`src/rtl/fp_mul_issue_if.sv`:
```
// Issue, multiplier and writeback signals of the FMUL.S front-end, bundled for port connection.
// slave = the issue block itself; master = the core/multiplier side that drives it.
interface fp_mul_issue_if #(
    parameter int TAG_W = 5
);
    logic              req_valid;
    logic              req_ready;
    logic [31:0]       req_a;
    logic [31:0]       req_b;
    logic [TAG_W-1:0]  req_rd;
    logic              flush;
    logic [31:0]       mul_a;
    logic [31:0]       mul_b;
    logic [31:0]       mul_p;
    logic              rsp_valid;
    logic              rsp_ready;
    logic [31:0]       rsp_p;
    logic [TAG_W-1:0]  rsp_rd;
    logic              busy;

    modport slave (
        input  req_valid, req_a, req_b, req_rd, flush, mul_p, rsp_ready,
        output req_ready, mul_a, mul_b, rsp_valid, rsp_p, rsp_rd, busy
    );

    modport master (
        output req_valid, req_a, req_b, req_rd, flush, mul_p, rsp_ready,
        input  req_ready, mul_a, mul_b, rsp_valid, rsp_p, rsp_rd, busy
    );
endinterface

```
`src/rtl/fp_mul_issue.sv`:
```
// Single-op FMUL.S issue front-end: result valid LAT cycles after accept, one op per LAT+1 back-to-back.
// Backpressure: result held until rsp_ready; a new request is taken only when idle or in the draining cycle.
module fp_mul_issue #(
    parameter int LAT   = 2,
    parameter int TAG_W = 5
) (
    input  logic            clk,
    input  logic            rst_n,
    fp_mul_issue_if.slave   io
);
    if (LAT < 1 || LAT > 15) begin : g_lat_range
        $error("fp_mul_issue: LAT must be within 1..15");
    end

    localparam logic [3:0] CNT_INIT = 4'(LAT - 1);

    typedef enum logic [1:0] {
        IDLE = 2'd0,
        EXEC = 2'd1,
        DONE = 2'd2
    } state_t;

    typedef struct packed {
        logic [31:0]      p;
        logic [TAG_W-1:0] rd;
    } rsp_t;

    state_t           state;
    logic [3:0]       cnt;
    logic [TAG_W-1:0] tag;
    logic [31:0]      mul_a_q;
    logic [31:0]      mul_b_q;
    rsp_t             rsp_q;
    logic             rsp_vld_q;
    logic             req_rdy_c;
    logic             accept;

    // Flush wins over everything, so no request slips in during the flush cycle.
    always_comb begin
        req_rdy_c = 1'b0;
        if (!io.flush) begin
            case (state)
                IDLE:    req_rdy_c = 1'b1;
                DONE:    req_rdy_c = io.rsp_ready;
                default: req_rdy_c = 1'b0;
            endcase
        end
    end

    assign accept = io.req_valid && req_rdy_c;

    always_ff @(posedge clk or negedge rst_n) begin
        if (!rst_n) begin
            state     <= IDLE;
            cnt       <= 4'd0;
            tag       <= '0;
            mul_a_q   <= 32'd0;
            mul_b_q   <= 32'd0;
            rsp_q     <= '0;
            rsp_vld_q <= 1'b0;
        end else if (io.flush) begin
            // Operands are left as-is; the multiplier output is simply ignored.
            state     <= IDLE;
            cnt       <= 4'd0;
            rsp_vld_q <= 1'b0;
        end else begin
            case (state)
                IDLE: ;
                EXEC: begin
                    if (cnt != 4'd0) begin
                        cnt <= cnt - 4'd1;
                    end else begin
                        rsp_q     <= '{p: io.mul_p, rd: tag};
                        rsp_vld_q <= 1'b1;
                        state     <= DONE;
                    end
                end
                DONE: begin
                    if (io.rsp_ready) begin
                        rsp_vld_q <= 1'b0;
                        state     <= IDLE;
                    end
                end
                default: state <= IDLE;
            endcase

            // Overrides the DONE->IDLE move when a new op arrives in the draining cycle.
            if (accept) begin
                mul_a_q <= io.req_a;
                mul_b_q <= io.req_b;
                tag     <= io.req_rd;
                cnt     <= CNT_INIT;
                state   <= EXEC;
            end
        end
    end

    assign io.req_ready = req_rdy_c;
    assign io.mul_a     = mul_a_q;
    assign io.mul_b     = mul_b_q;
    assign io.rsp_valid = rsp_vld_q;
    assign io.rsp_p     = rsp_q.p;
    assign io.rsp_rd    = rsp_q.rd;
    assign io.busy      = (state != IDLE);

    a_rsp_hold: assert property (@(posedge clk) disable iff (!rst_n)
        (rsp_vld_q && !io.rsp_ready && !io.flush) |=> (rsp_vld_q && $stable(rsp_q)));

    a_opnd_hold: assert property (@(posedge clk) disable iff (!rst_n)
        (state == EXEC) |=> ($stable(mul_a_q) && $stable(mul_b_q)));

    a_vld_in_done: assert property (@(posedge clk) disable iff (!rst_n)
        rsp_vld_q == (state == DONE));
endmodule

```
`src/flat_wrapper.sv`:
```
// flat-port wrapper written by rule: the top's interface ports become plain ports
module fp_mul_issue_flat 
#(
    parameter int LAT   = 2,
    parameter int TAG_W = 5
)
  (clk, rst_n, io_req_valid, io_req_a, io_req_b, io_req_rd, io_flush, io_mul_p, io_rsp_ready, io_req_ready, io_mul_a, io_mul_b, io_rsp_valid, io_rsp_p, io_rsp_rd, io_busy);
  fp_mul_issue_if #(.TAG_W(TAG_W)) io_i ();
  input  logic clk;
  input  logic rst_n;
  input wire logic [$bits(io_i.req_valid)-1:0] io_req_valid;
  input wire logic [$bits(io_i.req_a)-1:0] io_req_a;
  input wire logic [$bits(io_i.req_b)-1:0] io_req_b;
  input wire logic [$bits(io_i.req_rd)-1:0] io_req_rd;
  input wire logic [$bits(io_i.flush)-1:0] io_flush;
  input wire logic [$bits(io_i.mul_p)-1:0] io_mul_p;
  input wire logic [$bits(io_i.rsp_ready)-1:0] io_rsp_ready;
  output wire logic [$bits(io_i.req_ready)-1:0] io_req_ready;
  output wire logic [$bits(io_i.mul_a)-1:0] io_mul_a;
  output wire logic [$bits(io_i.mul_b)-1:0] io_mul_b;
  output wire logic [$bits(io_i.rsp_valid)-1:0] io_rsp_valid;
  output wire logic [$bits(io_i.rsp_p)-1:0] io_rsp_p;
  output wire logic [$bits(io_i.rsp_rd)-1:0] io_rsp_rd;
  output wire logic [$bits(io_i.busy)-1:0] io_busy;
  assign io_i.req_valid = io_req_valid;
  assign io_i.req_a = io_req_a;
  assign io_i.req_b = io_req_b;
  assign io_i.req_rd = io_req_rd;
  assign io_i.flush = io_flush;
  assign io_i.mul_p = io_mul_p;
  assign io_i.rsp_ready = io_rsp_ready;
  assign io_req_ready = io_i.req_ready;
  assign io_mul_a = io_i.mul_a;
  assign io_mul_b = io_i.mul_b;
  assign io_rsp_valid = io_i.rsp_valid;
  assign io_rsp_p = io_i.rsp_p;
  assign io_rsp_rd = io_i.rsp_rd;
  assign io_busy = io_i.busy;
  fp_mul_issue #(.LAT(LAT), .TAG_W(TAG_W)) u_core (.clk(clk), .rst_n(rst_n), .io(io_i));
endmodule
```
`config.mk`:
```
export PLATFORM = ihp-sg13g2
export DESIGN_NAME = fp_mul_issue_flat
export DESIGN_NICKNAME = d
export VERILOG_FILES = /design/src/rtl/fp_mul_issue_if.sv /design/src/rtl/fp_mul_issue.sv /design/src/flat_wrapper.sv
export SDC_FILE = /design/constraint.sdc
export NUM_CORES = 1
export LEC_CHECK = 0
export BUFFER_PORTS_ARGS = -buffer_cell sg13g2_buf_2
export CAP_MARGIN = 5
export CORE_MARGIN = 18
export CORE_UTILIZATION = 40
export CTS_BUF_LIST = sg13g2_buf_8
export CTS_CLUSTER_DIAMETER = 50
export DETAILED_ROUTE_END_ITERATION = 10
export PLACE_DENSITY = 0.69
export REMOVE_ABC_BUFFERS = 1
export SLEW_MARGIN = 20
export SYNTH_ARGS = -nofsm -noshare
export SYNTH_HDL_FRONTEND = slang
export SYNTH_SLANG_ARGS = --single-unit
```
`constraint.sdc`:
```
create_clock -name clk -period 1.4 [get_ports clk]
set_input_delay 0.14 -clock clk [delete_from_list [all_inputs] [get_ports clk]]
set_output_delay 0.14 -clock clk [all_outputs]
set_load 0.02 [all_outputs]
```
### After elaboration in Yosys (flattened, before gate mapping)

Cells that the tools add are included.

| word-level totals | value |
|---|---|
| input bits | 106 |
| word-level logic and storage cells | 45 |
| output and inout port bits | 104 |
| flip-flop bits (word level) | 113 |

| cells by class | value |
|---|---|
| bitwise logic cells | 2 |
| eq/ne operators | 7 |
| multiplexer cells | 15 |
| $add $sub $neg | 1 |
| reductions and logical operators | 12 |

Operators with widths:

| cell | number |
|---|---|
| $mux W4 | 4 |
| $reduce_and A3 Y1 | 3 |
| $reduce_bool A3 Y1 | 3 |
| $mux W2 | 4 |
| $ne A4 B3 Y1 const B | 2 |
| $ne A3 B3 Y1 const B | 2 |
| $pmux W2 S3 | 1 |
| $mux W1 | 4 |
| $pmux W1 S2 | 2 |
| $reduce_and A2 Y1 | 2 |
| $reduce_bool A4 Y1 | 1 |
| $sub A4 B1 Y4 const B | 1 |
| $ne A3 B2 Y1 const B | 1 |
| $eq A2 B1 Y1 const B | 1 |
| $eq A2 B2 Y1 const B | 1 |
| $logic_not A2 Y1 | 1 |
| $not A1 Y1 | 2 |
| $reduce_bool A2 Y1 | 1 |
| $logic_and A1 B1 Y1 | 1 |

### Longest topological paths before layout

| depth | value |
|---|---|
| depth after elaboration | 6 |
| gate-level depth with buffers | 5 |
| gate-level depth less buffers | 3 |

### Least setup slack after synthesis

OpenSTA, ideal clock, no wires.

| timing path | value |
|---|---|
| path kind | register to register |
| start point | register u_core.cnt[0] |
| end point | register u_core.rsp_q (netlist bit u_core.io.rsp_p[10]) |
| cell stages (with the launch flop) | 6 |
| library setup time | 0.122 ns |
| path buffers | 2 |
| arrival | 0.884 ns |
| slack | 0.393 ns |
| cell sequence | dfrbpq_1 -> or4_1 -> nor3_2 -> buf_8 -> buf_16 -> mux2_1 |

| between the ends | value |
|---|---|
| word-level cells in the longest chain between the ends | 3 |

Ends and longest elaborated chain:

| what | line | source |
|---|---|---|
| from (decl) | fp_mul_issue.sv:29 | `logic [3:0] cnt;` |
| from (signal assigned) | fp_mul_issue.sv:71 | `cnt <= cnt - 4'd1;` |
| $reduce_bool A4 Y1 | fp_mul_issue.sv:70 | `if (cnt != 4'd0) begin` |
| $not A1 Y1 (no source line) | n/a |  |
| $reduce_and A3 Y1 (no source line) | n/a |  |
| to (signal assigned) | fp_mul_issue.sv:73 | `rsp_q <= '{p: io.mul_p, rd: tag};` |
| to (decl) | fp_mul_issue.sv:33 | `rsp_t rsp_q;` |

No other way between the ends.
A chain may end at the register's enable or synchronous reset.

### Worst setup path after layout

| timing path | value |
|---|---|
| start point | register u_core.cnt[0] |
| end point | register u_core.rsp_q (netlist bit u_core.io.rsp_rd[2]) |

The elaborated chain is that of the path after synthesis.

==> out/metrics.yaml <==
power_and_ir_drop:
  ir_drop_mv: 9.144
  internal_power_mw: 9.152
  power.density_nw_per_um2: 1015
  p_clk_share_pct: 32.1
  p_sw_mw: 2.465
  leakagePower_nw: 627.4
  p_sw_share_pct: 21.22
  p_seq_share_pct: 50.2
  combPwrFrac_pct: 17.7
grt:
  grt_pass1_vias: 3590
  overflow: 0
  antenna_found_initial: 0
  grt_usage_pct: 7.417
  grt_pass1_wl_um: 25960
  grt_max_degree: 17
worst_setup_path:
  arrival_ns: 1.42
  reg2reg_from: "u_core.cnt[0]"
  cp_max_fo: 8
  crit_path_start_kind: "flip-flop"
  r2r_setup_slack_ns: 0.15
  cp.required_ns: 1.57
  worstRegToRegCells: 6
  critPathKind: "reg2reg"
  rr_endpoint: "u_core.io.rsp_rd[2]"
  cp-end-kind: "flip-flop"
sta:
  min_period_over_period_pct: 89.18
  worst_slew_pin_slew_ns: 0.3474
  timing.fmax_mhz: 801.0
  slew_violations: 0
  hold_viol: 0
  post-route-min-period_ns: 1.248
  rsz0062_at_grt: "false"
  fanout_violations: 1
  setup_slack_ns: 0.1515
  skew_ns: 0.008263
  final-setup-viol-count: 0
  maxSlewHeadroom_pct: 86.14
placed_design:
  dpl_worst_slack_ns: 0.1587
  place_inst: 507
  dpl_cell_area_um2: 10140
  hpwl_um: 13870
  gp_congestion: 0.5804
  io_buffers: 209
yosys:
  yosys_register_bits: 113
  syn_inst: 266
  synth_warnings: 1
  yosys.cell_types.count: 25
  synth.area.top_cells: "dfrbpq_1, mux2_1, mux2_2"
  syn_avg_cell_area_um2: 30.31
  seq_area_frac_synth_pct: 68.67
  yosysTopAreaCellShare_pct: 68.67
  synthesis.area_um2: 8061
  synth_top_cell_by_area: "dfrbpq_1"
finish:
  fin_nets: 668
  areaGrowthSynthToFinish_pct: 41.98
  drive_above_1_share_pct: 49.04
  design_area_um2: 11450
  layoutNonFillerInstCount: 575
  final_cell_mix: "buf_2, dfrbpq_1, mux2_1"
  final_common_cell: "buf_2"
  antenna_cells: 0
  fillers: 989
cts:
  clock_path_buffers: 3
  clock_latency_ns: 0.30
  cts_tree: "done"
  htree_levels: 5
  numClockSinks: 113
  root_buffer: "buf_8"
  cts-resized-gates: 0
  path_clk_slew_ns: 0.02
  cts_setup_buffers: 0
  cts_buffers: 49
die:
  initial_core_util_pct: 40.71
  coreArea_um2: 19800
  dieWidth_um: 178.0
  die_h_um: 178.0
  ios: 210
  die_area_um2: 31670
  n_tap_cell: 0
  rows: 37
run:
  cap_violations: 0
routing:
  wl_per_cell_um: 30.75
  drt-initial-drc-count: 144
  drc: 0
  via_count: 3116
  dr_wl_metal3_um: 8618
  dr.pass1.iters: 4
  wl_metal4_um: 79
  routed_wl_um: 17680
  drtAntennaViolNets: 0
  vias_per_cell: 5.419
  wl_metal2_um: 8984
min_path:
  holdPathEnd: "u_core.io.mul_b[29]"
  hold_path_class: "in2reg"
  hold_start: "io_req_b[29]"
  holdPathStages: 2
run_status:
  status: "finished, violations left"
  violations: "fanout limit"
## power by group through the flow
| stage | clock network [mW] | registers (mW) | logic [mW] |
|---|---|---|---|
| floorplan | 0 | 6.29 | 0.664 |
| global placement | 0 | 5.85 | 2.05 |
| detailed placement | 0 | 5.86 | 2.08 |
| CTS | 3.77 | 5.85 | 2.09 |
| global route | 3.95 | 5.92 | 2.20 |
| finish | 3.73 | 5.83 | 2.06 |
## sequential cells by signal (all words and copies together), names as in the netlist
signal,count
u_core.io.mul_a,32
u_core.io.mul_b,32
u_core.io.rsp_p,32
u_core.io.rsp_rd,5
u_core.tag,5
u_core.cnt,4
u_core.state,2
u_core.io.rsp_valid,1
## cell type report
cell class	instances	area [um^2]	share of cell area (%)
Timing Repair Buffer	257	2379	20.78
Sequential cell	113	5536	48.37
Clock buffer	49	1156	10.10
Clock inverter	15	81.65	0.7134
Inverter	2	10.89	0.09512
Multi-Input combinational cell	139	2283	19.94
## routing by layer
| metal | track usage, % | share of wire (%) | vias up |
|---|---|---|---|
| Metal5 | 0 | 0.0057 | - |
| Metal4 | 0.02863 | 0.45 | 2 |
| Metal1 | - | - | 1648 |
| Metal3 | 13.00 | 49 | 23 |
| Metal2 | 17.04 | 51 | 1443 |
## cells in the mapped netlist
library cell,instances
a21o_1,1
a21oi_1,3
a22oi_1,1
and2_1,1
and3_1,1
buf_16,3
buf_2,8
buf_8,1
dfrbpq_1,113
inv_1,2
mux2_1,99
mux2_2,7
nand2b_1,2
nand2b_2,1
nand3_1,2
nand3b_1,2
nor2_1,2
nor2b_1,4
nor3_1,2
nor3_2,1
nor4_1,2
o21ai_1,3
or2_1,1
or2_2,1
or4_1,3
## how the worst max path moves through the flow
stage                         start                   to  slack [ns]  cells after the start
finish                u_core.cnt[0]  u_core.io.rsp_rd[2]        0.15                      6
CTS                   u_core.cnt[0]  u_core.io.rsp_rd[2]        0.15                      6
floorplan           u_core.state[0]   u_core.io.mul_a[0]       -1.60                      3
global placement      u_core.cnt[0]   u_core.io.rsp_p[7]        0.21                      6
global route          u_core.cnt[0]  u_core.io.rsp_rd[2]        0.05                      6
detailed placement    u_core.cnt[0]  u_core.io.rsp_p[26]        0.16                      6
## kinds of logic (layout without fill, tap and decap cells)
group,after synthesis,after routing,synth area share [%]
AO/OA/AOI/OAI,8,8,0.9674
buffers and inverters,14,323,3.016
flip-flops,113,113,68.67
multiplexers,106,106,24.02
AND/OR/NAND/NOR,25,25,3.331
## metrics by stage
stage               hold slack [ns]  power [mW]  utilization [%]  setup TNS [ns]
floorplan                    0.1959       6.955                -         -127.20
global placement             0.2949       7.903            51.21               0
detailed placement           0.2957       7.936            51.21               0
CTS                         0.02299       11.70            57.46               0
global route              0.0001384       12.07            57.79               0
finish                      0.03605       11.62            57.79               0
## worst max-delay path, stage by stage (launching register included)
cell	delay [ns]
dfrbpq_1	0.21
or4_1	0.25
nor3_2	0.12
buf_8	0.12
buf_8	0.08
buf_2	0.15
mux2_1	0.19
## repair_timing
action                                  in CTS  in global routing
endpoints found under the setup margin       0                  0
hold endpoints to repair                     0                  4
hold buffers                                 0                  4
(Power assumes the default switching activity.)
